<file path="src/rtl/serial_word_loader_pkg.sv">
// serial_word_loader_pkg: issue FSM state encoding and WAIT_LOW timeout shared by the loader
package serial_word_loader_pkg;

    typedef enum logic [1:0] {
        S_IDLE      = 2'd0,
        S_WAIT_LOW  = 2'd1,
        S_WAIT_HIGH = 2'd2
    } state_t;

    // cycles spent in S_WAIT_LOW with core_ready still high before assuming an instant core
    localparam int WAIT_LOW_TIMEOUT = 2;

endpackage

</file>
<file path="src/rtl/serial_shift_in.sv">
// serial_shift_in: serial-to-parallel shift register with bit counter and word_done pulse
//   clock, reset      : rising-edge clock, async active-high reset
//   ser_bit, ser_valid: serial bit, sampled on edges where ser_valid=1
//   word              : completed word including the current ser_bit (valid with word_done)
//   word_done         : high in the cycle the nBits-th bit is presented
//   bit_cnt           : bits collected in the current partial word
module serial_shift_in #(
    parameter int  nBits    = 8,
    parameter bit  msbFirst = 1'b1,
    localparam int CW       = $clog2(nBits + 1)
) (
    input  logic             clock,
    input  logic             reset,
    input  logic             ser_bit,
    input  logic             ser_valid,
    output logic [nBits-1:0] word,
    output logic             word_done,
    output logic [CW-1:0]    bit_cnt
);

    logic [nBits-1:0] sr;

    // word is the shift register after this bit, so the completing bit is part of it
    assign word      = msbFirst ? {sr[nBits-2:0], ser_bit} : {ser_bit, sr[nBits-1:1]};
    assign word_done = ser_valid && (bit_cnt == CW'(nBits - 1));

    always_ff @(posedge clock or posedge reset) begin
        if (reset) begin
            sr      <= '0;
            bit_cnt <= '0;
        end else if (ser_valid) begin
            sr      <= word;
            bit_cnt <= word_done ? '0 : bit_cnt + 1'b1;
        end
    end

endmodule

</file>
<file path="src/rtl/serial_word_loader.sv">
// serial_word_loader: assembles serial bits into words, buffers one, and issues it to the counting core
//   clock, reset      : rising-edge clock, async active-high reset
//   ser_bit, ser_valid: serial input bit and its qualifier
//   core_ready        : core status, 1 = idle/done, 0 = processing
//   in_data, start    : word to the core and its one-cycle request pulse
//   word_pending      : holding register has a word not yet issued
//   overrun           : sticky, a completed word was dropped because the holding register was full
//   bit_cnt           : bits collected in the current partial word
module serial_word_loader
    import serial_word_loader_pkg::*;
#(
    parameter int  nBits    = 8,
    parameter bit  msbFirst = 1'b1,
    localparam int CW       = $clog2(nBits + 1)
) (
    input  logic             clock,
    input  logic             reset,
    input  logic             ser_bit,
    input  logic             ser_valid,
    input  logic             core_ready,
    output logic [nBits-1:0] in_data,
    output logic             start,
    output logic             word_pending,
    output logic             overrun,
    output logic [CW-1:0]    bit_cnt
);

    state_t           state, state_n;
    logic [nBits-1:0] hold, word;
    logic             word_done, issue, accept;
    logic [1:0]       wait_cnt;

    serial_shift_in #(.nBits(nBits), .msbFirst(msbFirst)) u_shift (
        .clock    (clock),
        .reset    (reset),
        .ser_bit  (ser_bit),
        .ser_valid(ser_valid),
        .word     (word),
        .word_done(word_done),
        .bit_cnt  (bit_cnt)
    );

    // a word finishing on the issue edge can reuse the slot being vacated
    assign accept = word_done && (!word_pending || issue);

    always_comb begin
        state_n = state;
        issue   = 1'b0;
        unique case (state)
            S_IDLE: begin
                if (word_pending && core_ready) begin
                    issue   = 1'b1;
                    state_n = S_WAIT_LOW;
                end
            end
            S_WAIT_LOW:
                state_n = !core_ready ? S_WAIT_HIGH :
                          (wait_cnt == 2'(WAIT_LOW_TIMEOUT - 1)) ? S_IDLE : S_WAIT_LOW;
            S_WAIT_HIGH:
                state_n = core_ready ? S_IDLE : S_WAIT_HIGH;
            default:
                state_n = S_IDLE;
        endcase
    end

    always_ff @(posedge clock or posedge reset) begin
        if (reset) begin
            state        <= S_IDLE;
            wait_cnt     <= 2'd0;
            hold         <= '0;
            in_data      <= '0;
            start        <= 1'b0;
            word_pending <= 1'b0;
            overrun      <= 1'b0;
        end else begin
            state        <= state_n;
            wait_cnt     <= (state == S_WAIT_LOW) ? wait_cnt + 2'd1 : 2'd0;
            start        <= issue;
            word_pending <= accept | (word_pending & ~issue);
            if (issue)
                in_data <= hold;
            if (accept)
                hold <= word;
            if (word_done && !accept)
                overrun <= 1'b1;
        end
    end

endmodule

</file>
<file path="config.mk">
export PLATFORM = ihp-sg13g2
export DESIGN_NAME = serial_word_loader
export DESIGN_NICKNAME = d
export VERILOG_FILES = /design/src/rtl/serial_word_loader_pkg.sv /design/src/rtl/serial_shift_in.sv /design/src/rtl/serial_word_loader.sv
export SDC_FILE = /design/constraint.sdc
export NUM_CORES = 1
export LEC_CHECK = 0
export BUFFER_PORTS_ARGS = -buffer_cell sg13g2_buf_2
export CORE_MARGIN = 20
export CORE_UTILIZATION = 59
export CTS_CLUSTER_SIZE = 4
export DETAILED_ROUTE_END_ITERATION = 16
export HOLD_SLACK_MARGIN = 0.12
export PLACE_DENSITY = 0.93
export SYNTH_ARGS = -nofsm -noshare
export SYNTH_HDL_FRONTEND = slang
export SYNTH_HIERARCHICAL = 1
export SYNTH_SLANG_ARGS = --single-unit
</file>
<file path="constraint.sdc">
create_clock -name clock -period 2.8 [get_ports clock]
set_clock_uncertainty 0.15 [all_clocks]
set_input_delay 0.14 -clock clock [delete_from_list [all_inputs] [get_ports clock]]
set_output_delay 0.14 -clock clock [all_outputs]
set_load 0.005 [all_outputs]
</file>
After elaboration in Yosys (flattened, before gate mapping). Index checks and enable logic that the tools add are counted.

Memories kept: 0. Register bits: 34. RAM bits: 0. Logic and storage cells: 36. Bits in latches: 0. Input port bits: 5. Output and inout bits: 15. Bits in read-only memories: 0.

Div/mod/pow operators: 0. Bitwise gates (word level): 3. Order comparisons: 0. $add $sub $neg: 2. Multipliers: 0. Equality and inequality tests: 5. Reductions and logical operators: 8. Shift operators: 0. Multiplexer cells: 9.

Operator list (number): $mux W2 (4); $pmux W2 S3 (1); $add A4 B1 Y4 const B (1); $eq A2 B1 Y1 const B (2); $eq A4 B3 Y1 const B (1); $logic_and A1 B1 Y1 (4); $mux W4 (1); $mux W1 (3); $add A2 B1 Y2 const B (1); $eq A2 B2 Y1 const B (1); $logic_not A1 Y1 (2); $logic_not A2 Y1 (1); $ne A2 B2 Y1 const B (1); $and A1 B1 Y1 (1); $logic_or A1 B1 Y1 (1); $not A1 Y1 (1); $or A1 B1 Y1 (1).

Depth between registers and ports, before layout. Gate-level depths: netlist of the first run.

Depth after elaboration: 7. Mapped depth: 6.

Hierarchy. Netlist of the first run, hierarchy kept.

By module, submodules not included: serial_word_loader (sequential area each 1126.7 µm², cells each 62, times used 1, area an instance 1625.7 µm²); serial_shift_in (sequential area each 538.9 µm², cells each 29, times used 1, area an instance 823.7 µm²).

Worst setup path before layout of the first run. No wires, ideal clock.

Path kind: reg2reg. Start: register u_shift.bit_cnt[0]. End: register hold[1]. Buffers on the path: 1. Data required time: 2528 ps. Slack: 1623 ps. Arrival time: 905 ps. Library setup time: 122 ps. Cell stages (with the launch flop): 7. Path through: dfrbpq_1 nand4_1 nor2_1 nand2b_1 o21ai_1 buf_4 mux2_1.

Longest elaborated chain between the ends: 3.

Ends and longest elaborated chain: start: declaration (RTL line serial_shift_in.sv:18) `output logic [CW-1:0] bit_cnt`; start signal: assignment (RTL line serial_shift_in.sv:33) `bit_cnt <= word_done ? '0 : bit_cnt + 1'b1;`; $eq A4 B3 Y1 (RTL line serial_shift_in.sv:25) `assign word_done = ser_valid && (bit_cnt == CW'(nBits - 1));`; $logic_and A1 B1 Y1 (RTL line serial_shift_in.sv:25); net word_done (RTL line serial_word_loader.sv:30) `logic word_done, issue, accept;`; $logic_and A1 B1 Y1 (RTL line serial_word_loader.sv:44) `assign accept = word_done && (!word_pending || issue);`; end signal: assignment (RTL line serial_word_loader.sv:83) `hold <= word;`; end: declaration (RTL line serial_word_loader.sv:29) `logic [nBits-1:0] hold, word;`.

The timed path passes the listed nets, and every way through them passes these cells. A chain may end at the register's enable or synchronous reset.

Worst setup path after layout of the first run.
Start: input ser_valid. End: register hold[4].

Longest elaborated chain between the ends: 2.

Ends and longest elaborated chain: start: declaration (RTL line serial_word_loader.sv:19) `input logic ser_valid,`; $logic_and A1 B1 Y1 (RTL line serial_shift_in.sv:25); net word_done (RTL line serial_word_loader.sv:30); $logic_and A1 B1 Y1 (RTL line serial_word_loader.sv:44).

The timed path passes the listed nets, and every way through them passes these cells.

==> flow_metrics.py, run 1 <==
metrics = {
    "timing": {
        "grt_setup_unrepaired": "no",
        "pins_over_their_fanout_limit": 0,
        "final.min_clock_period_ns": 1.66,
        "report.final.setup_viol": 0,
        "setup_tns_ns": 0,
        "hold_ws_ns": 0.134,
        "timing.final.ws_setup_ns": 1.14,
        "timing_hold_violations_final": 0,
        "timing.max_slew.rel_slack_pct": 79.4,
        "max_freq_mhz": 602,
        "finalMaxSlewViolations": 0,
        "final.period_utilization_pct": 59.3,
        "least_margin_pin_slew_ns": 0.517,
    },
    "setup_path": {
        "timing.reg2reg.worst_path_depth": 5,
        "critPathTopFamily": "buffers and inverters",
        "criticalPathCategory": "input pin to register",
        "cp-start-kind": "input pin",
        "critical_path.n_buffers_inverters": 2,
        "timing.rr.end": "hold[4]",
        "crit_path_cell_trace": "dlygate4sd3_1, buf_2, nand4_1, nor2_1, nand2b_1, o21ai_1, mux2_1",
        "cp_max_fo": 8,
        "critPathCaptureType": "register",
        "cp.required_ns": 2.74,
        "slowest_delay_ns": 0.42,
        "worstPathArrival_ns": 1.60,
        "timing.rr.start": "u_shift/bit_cnt[0]",
        "reg2reg_setup_slack_ns": 1.23,
        "crit_slowest_cell": "o21ai_1",
    },
    "floorplanning": {
        "io_pins": 20,
        "die-height_um": 104,
        "core.rowCount": 16,
        "chipWidth_um": 104,
        "fp.coreArea_sq_um": 3860,
        "well_tap_count": 0,
        "initial_utilization_pct": 63.4,
        "dieArea_sq_um": 10900,
    },
    "routing": {
        "antenna_left": 0,
        "detail_route.wl_per_cell_um": 23.9,
        "drt-total-wl_mm": 3.13,
        "drt-initial-drc-count": 33,
        "dr_wl_metal3_mm": 1.31,
        "route.detailed.vias_per_inst": 5.73,
        "route.detailed.drc": 0,
        "routed-wl-metal4_um": 14,
        "route.vias.total": 751,
        "drtPass1Iterations": 4,
        "routed_metal2_length_mm": 1.81,
    },
    "clocking": {
        "clock_sink_count": 34,
        "postCtsSetupBuffers": 0,
        "clk_pin_slew_ns": 0.05,
        "number_of_buffers_created_by_cts": 9,
        "insertion_delay_ns": 0.21,
        "clock_tree_from_tritoncts": "done",
        "clock_tree.buffer_depth": 2,
        "htree_num_levels": 3,
        "cts-root-buf": "buf_2",
    },
    "final_layout": {
        "insertedDiodeCount": 0,
        "final_cells": 131,
        "syn_to_final_growth_pct": 12.8,
        "finish.utilization_pct": 71.6,
        "multi_input_area_sq_um": 675,
        "fillers": 166,
        "final-seq-area_sq_um": 1670,
        "layout.nets": 132,
        "final_layout_size_suffix_gt1_share_pct": 27.5,
    },
    "synthesis": {
        "synthesis.nets": 96,
        "yosys_warnings": 4,
        "synth_sequential_area_ratio_pct": 68.0,
        "number_of_distinct_library_cells_after_synthesis": 18,
        "mappedNetlistArea_sq_um": 2450,
        "post_synth_inst_count": 91,
        "syn-mean-instance-area_sq_um": 26.9,
        "synth.ff_latch_count": 34,
    },
    "hold_path": {
        "min_path_cells": 1,
        "worstHoldPathType": "register to register",
        "worst_hold_path.endpoint": "wait_cnt[0]",
        "worst_hold_startpoint": "wait_cnt[0]",
    },
    "place": {
        "dp_wirelength_mm": 2.41,
        "pre_cts_ws_ns": 1.26,
        "dp_cells": 112,
        "globalplace.congestion": 0.521,
        "buffer_ports.inserted": 19,
    },
    "global_route": {
        "gr-total-overflow": 0,
        "grt_max_degree": 9,
        "grt_first_pass_wirelength_mm": 5.06,
        "grt_antenna_before_repair": 0,
        "first_global_vias": 800,
        "groute.usage.overall_pct": 4.33,
    },
    "outcome": {
        "outcome": "complete, no violations",
    },
    "run": {
        "timing.max_cap.violations": 0,
    },
    "power_and_ir_drop": {
        "leakagePower_nw": 87.3,
        "worst_ir_drop_vdd_uv": 2850,
        "power_density_nw_per_um2": 516,
    },
}
[repair_timing]
item / in CTS / in global routing
hold buffers: 4 / 0
resized for setup: 0 / 0
hold endpoints to repair: 18 / 0
[state kept, by name, summed over array words and instances, names as in the netlist]
register / flops
u_shift/sr: 7
word_pending: 1
u_shift/bit_cnt: 4
hold: 8
in_data: 8
overrun: 1
state: 2
start: 1
wait_cnt: 2
[metal layers]
metal   track usage [%]  vias up  share of wire, %
Metal2             11.7      337                58
Metal5                0        -                 0
Metal3             6.33        6                42
Metal1                -      408                 -
Metal4                0        0              0.45
[how the worst max path moves through the flow]
stage                   end  slack, ns          startpoint  cells past startpoint
floorplan           hold[1]       1.62  u_shift/bit_cnt[0]                      6
global placement    hold[0]       1.35  u_shift/bit_cnt[0]                      5
detailed placement  hold[5]       1.26  u_shift/bit_cnt[0]                      5
CTS                 hold[4]       1.15           ser_valid                      7
global route        hold[0]       1.07           ser_valid                      7
finish              hold[4]       1.14           ser_valid                      7
[cell type report]
| type | instances | area share (%) |
|---|---|---|
| multi-input combinational | 48 | 24.4 |
| sequential | 34 | 60.3 |
| clock inverter | 6 | 1.18 |
| timing repair buffer | 29 | 10.2 |
| inverter | 5 | 0.985 |
| clock buffer | 9 | 2.95 |
[report_power, final]
group | switching [mW] | total, mW | internal [mW]
registers | 0.0797 | 0.986 | 0.906
clock network | 0.106 | 0.176 | 0.0698
logic | 0.0873 | 0.265 | 0.177
[metrics by stage]
step | power (mW) | instance area, sq um
detailed placement | 1.26 | 2580
floorplan | 1.16 | 2450
CTS | 1.44 | 2760
global route | 1.49 | 2760
finish | 1.43 | 2760
global placement | 1.24 | 2580
[cells by family after synthesis]
kind of cell / after synthesis / synth area share [%]
AND/OR/NAND/NOR: 15 / 5.41
flip-flops: 34 / 68.0
buffers and inverters: 9 / 4.44
XOR/XNOR: 4 / 2.37
AO/OA/AOI/OAI: 6 / 2.22
multiplexers: 23 / 17.6
[placed cells by master (no fill, tap or decap)]
master / Yosys / layout
xor2_1: 1 / 1
buf_2: 0 / 28
nand2_1: 2 / 2
dfrbpq_1: 34 / 34
nor2_1: 4 / 4
buf_1: 1 / 6
xnor2_1: 3 / 3
mux2_2: 7 / 7
and2_1: 1 / 1
nand2b_1: 5 / 5
nand2b_2: 1 / 1
nand4_1: 1 / 1
a21oi_1: 2 / 2
dlygate4sd3_1: 0 / 4
inv_1: 5 / 11
nand3_1: 1 / 1
mux2_1: 16 / 16
o21ai_1: 4 / 4
[Yosys cell counts]
cell type / instances / area [sq um]
dfrbpq_1: 34 / 1670
mux2_1: 16 / 290
mux2_2: 7 / 140
inv_1: 5 / 27.2
nand2b_1: 5 / 45.4
nor2_1: 4 / 29.0
o21ai_1: 4 / 36.3
xnor2_1: 3 / 43.5
a21oi_1: 2 / 18.1
buf_4: 2 / 29.0
nand2_1: 2 / 14.5
and2_1: 1 / 9.07
buf_1: 1 / 7.26
buf_16: 1 / 45.4
nand2b_2: 1 / 14.5
nand3_1: 1 / 9.07
nand4_1: 1 / 10.9
xor2_1: 1 / 14.5
No activity file was read; power rests on OpenSTA's default activity.
==> inputs of run 2 (changes only) <==
--- a/config.mk
+++ b/config.mk
@@ -5,13 +5,14 @@
 export SDC_FILE = /design/constraint.sdc
 export NUM_CORES = 1
 export LEC_CHECK = 0
+export ABC_AREA = 1
 export BUFFER_PORTS_ARGS = -buffer_cell sg13g2_buf_2
 export CORE_MARGIN = 20
-export CORE_UTILIZATION = 59
+export CORE_UTILIZATION = 50
 export CTS_CLUSTER_SIZE = 4
 export DETAILED_ROUTE_END_ITERATION = 16
 export HOLD_SLACK_MARGIN = 0.12
-export PLACE_DENSITY = 0.93
+export PLACE_DENSITY = 0.84
 export SYNTH_ARGS = -nofsm -noshare
 export SYNTH_HDL_FRONTEND = slang
 export SYNTH_HIERARCHICAL = 1
==> constraint.sdc (replaced) <==
create_clock -name clock -period 1.34 [get_ports clock]
set_clock_uncertainty 0.15 [all_clocks]
set_input_delay 0.067 -clock clock [delete_from_list [all_inputs] [get_ports clock]]
set_output_delay 0.067 -clock clock [all_outputs]
set_load 0.005 [all_outputs]
==> run 2 against run 1 <==
- register-to-register slack worse by 1.1 ns
- synthesized area increased by 4.4%
- non-clock buffer count is 3 higher
- worst setup slack lost 1.0 ns
- core utilization fell by 11 points
- total power rose by 110%
- flip-flop and latch count stayed put
==> flow_metrics.py, run 2 <==
metrics = {
    "final_layout": {
        "final_cells": 159,
        "insertedDiodeCount": 0,
        "final_layout_size_suffix_gt1_share_pct": 23.3,
        "reg_top3": "hold: 8 flops, in_data: 8 flops, u_shift/sr: 7 flops",
        "syn_to_final_growth_pct": 13.9,
        "most-common-layout-cells": "34 x dfrbpq_1, 21 x nand2_1, 21 x buf_2",
        "fillers": 249,
        "final-seq-area_sq_um": 1670,
        "layout_commonest_cell": "dfrbpq_1",
        "multi_input_area_sq_um": 719,
        "layout.nets": 160,
    },
    "clocking": {
        "number_of_hold_buffers_added_after_cts": 4,
        "clock_tree.buffer_depth": 2,
        "clock_tree_from_tritoncts": "done",
        "insertion_delay_ns": 0.22,
        "cts-root-buf": "buf_4",
        "clock_sink_count": 34,
        "number_of_buffers_created_by_cts": 9,
        "clk_pin_slew_ns": 0.04,
        "htree_num_levels": 3,
        "post_cts_resized": 0,
        "postCtsSetupBuffers": 0,
    },
    "global_route": {
        "grt_antenna_before_repair": 0,
        "grt_first_pass_wirelength_mm": 5.57,
        "grt_max_degree": 9,
        "groute.usage.overall_pct": 4.36,
        "first_global_vias": 887,
        "gr-total-overflow": 0,
    },
    "routing": {
        "drt-total-wl_mm": 3.46,
        "drtPass1Iterations": 4,
        "route.detailed.vias_per_inst": 5.27,
        "route.detailed.drc": 0,
        "route.vias.total": 838,
        "detail_route.wl_per_cell_um": 21.8,
        "drt-initial-drc-count": 38,
        "antenna_left": 0,
    },
    "hold_path": {
        "worst_hold_path.endpoint": "wait_cnt[0]",
        "min_path_cells": 1,
        "worst_hold_startpoint": "wait_cnt[0]",
        "worstHoldPathType": "register to register",
    },
    "power_and_ir_drop": {
        "power_density_nw_per_um2": 1030,
        "leakagePower_nw": 136,
        "p_sw_share_pct": 20.5,
        "seq_power_share_pct": 65.7,
        "intPower_mw": 2.39,
        "worst_ir_drop_vdd_uv": 3460,
        "p_clk_share_pct": 16.6,
        "power.share.combinational_pct": 17.7,
        "fin_total_pwr_mw": 3.01,
        "total_switching_power_mw": 0.615,
    },
    "synthesis": {
        "post_synth_mux_area_share_pct": 9.22,
        "yosys_warnings": 4,
        "post_synth_inst_count": 117,
        "netlist_top_cells_count": "34 x dfrbpq_1, 21 x nand2_1, 13 x mux2_1",
        "yosys.area_share.simple_pct": 16.1,
        "portion_of_synthesized_cell_area_occupied_by_the_leading_cell_type_pct": 65.1,
        "synth.ff_latch_count": 34,
        "synthMostInstantiatedCell": "dfrbpq_1",
        "combinational_family_with_the_most_area_after_synthesis": "simple AND/OR/NAND/NOR gates",
        "postSynth.topFlopCell": "dfrbpq_1",
        "syn-mean-instance-area_sq_um": 21.9,
        "synthesis.nets": 122,
        "synth_sequential_area_ratio_pct": 65.1,
        "synthXorXnorAreaFrac_pct": 1.70,
        "number_of_distinct_library_cells_after_synthesis": 21,
        "library_cell_occupying_the_most_area_in_the_post_synthesis_netlist": "dfrbpq_1",
        "synth_compound_area_share_pct": 1.06,
        "ys_top_cells_by_area": "dfrbpq_1 65%, mux2_1 9.2%, nand2_1 6.0%",
        "mappedNetlistArea_sq_um": 2560,
    },
    "place": {
        "buffer_ports.inserted": 19,
        "dp_cells": 140,
        "dp_wirelength_mm": 2.55,
        "pre_cts_ws_ns": 0.147,
        "globalplace.congestion": 0.491,
    },
    "setup_path": {
        "timing.reg2reg.worst_path_depth": 5,
        "worstPathArrival_ns": 1.19,
        "critPathCaptureType": "register",
        "cp-start-kind": "input pin",
        "cp_max_fo": 6,
        "crit_slowest_cell": "dlygate4sd3_1",
        "criticalPathCategory": "input pin to register",
        "cp.required_ns": 1.29,
        "crit_path_cell_trace": "dlygate4sd3_1, buf_2, inv_1, nor4_1, buf_1, nand3_1, nand2_1",
        "timing.rr.end": "hold[5]",
        "reg2reg_setup_slack_ns": 0.16,
        "slowest_delay_ns": 0.34,
        "timing.rr.start": "u_shift/bit_cnt[0]",
    },
    "run": {
        "timing.max_cap.violations": 0,
    },
    "floorplanning": {
        "dieArea_sq_um": 12400,
        "well_tap_count": 0,
        "die-height_um": 112,
        "io_pins": 20,
        "chipWidth_um": 112,
        "core.rowCount": 18,
        "fp.coreArea_sq_um": 4830,
        "initial_utilization_pct": 52.9,
    },
    "timing": {
        "report.final.setup_viol": 0,
        "hold_ws_ns": 0.135,
        "final.period_utilization_pct": 92.2,
        "least_margin_pin_slew_ns": 0.281,
        "max_freq_mhz": 809,
        "final.min_clock_period_ns": 1.24,
        "timing_hold_violations_final": 0,
        "timing.max_slew.rel_slack_pct": 88.8,
        "pins_over_their_fanout_limit": 0,
        "setup_tns_ns": 0,
        "grt_setup_unrepaired": "no",
        "timing.final.ws_setup_ns": 0.105,
        "finalMaxSlewViolations": 0,
    },
    "outcome": {
        "outcome": "complete, no violations",
    },
}
[run 2: kinds of logic after synthesis]
| family | count (synthesis) |
|---|---|
| AO/OA/AOI/OAI | 3 |
| XOR/XNOR | 3 |
| buffers and inverters | 16 |
| flip-flops | 34 |
| multiplexers | 13 |
| AND/OR/NAND/NOR | 48 |
[run 2: power groups by stage]
stage / clock network [mW] / registers [mW] / logic [mW]
final: 0.499 / 1.98 / 0.534
after global routing: 0.556 / 2.01 / 0.600
after CTS: 0.515 / 1.98 / 0.542
after detailed placement: 0 / 1.99 / 0.532
after global placement: 0 / 1.98 / 0.518
after floorplan: 0 / 1.96 / 0.390
[run 2: worst max-delay path by stage]
stage                       start  endpoint  depth (start not counted)
2_1_floorplan  u_shift/bit_cnt[0]   hold[0]                          6
3_3_place_gp   u_shift/bit_cnt[0]   hold[4]                          5
3_5_place_dp   u_shift/bit_cnt[0]   hold[5]                          5
4_1_cts                 ser_valid   hold[5]                          7
5_1_grt                 ser_valid   hold[7]                          7
6_report                ser_valid   hold[5]                          7
[run 2: area by class of cell]
cell class                 count  area share, %
multi-input combinational     67           24.7
clock inverter                 6           1.12
timing repair buffer          32           10.5
clock buffer                   9           4.48
sequential                    34           57.2
inverter                      11           2.05
[run 2: metal layers]
metal | GRT usage, % | routed length (um)
Metal5 | 0 | 0
Metal4 | 0 | 7
Metal3 | 5.70 | 1320
Metal2 | 12.7 | 2140
[run 2: critical path, delay by kind of cell]
kind | cells | cell delay, ns
buf+inv | 4 | 0.70
simple gates | 3 | 0.42
[run 2: metrics by stage]
stage	utilization, %	cell area, sq um
global placement	55.6	2690
CTS	60.3	2910
finish	60.3	2910
global route	60.3	2910
floorplan	-	2560
detailed placement	55.6	2690
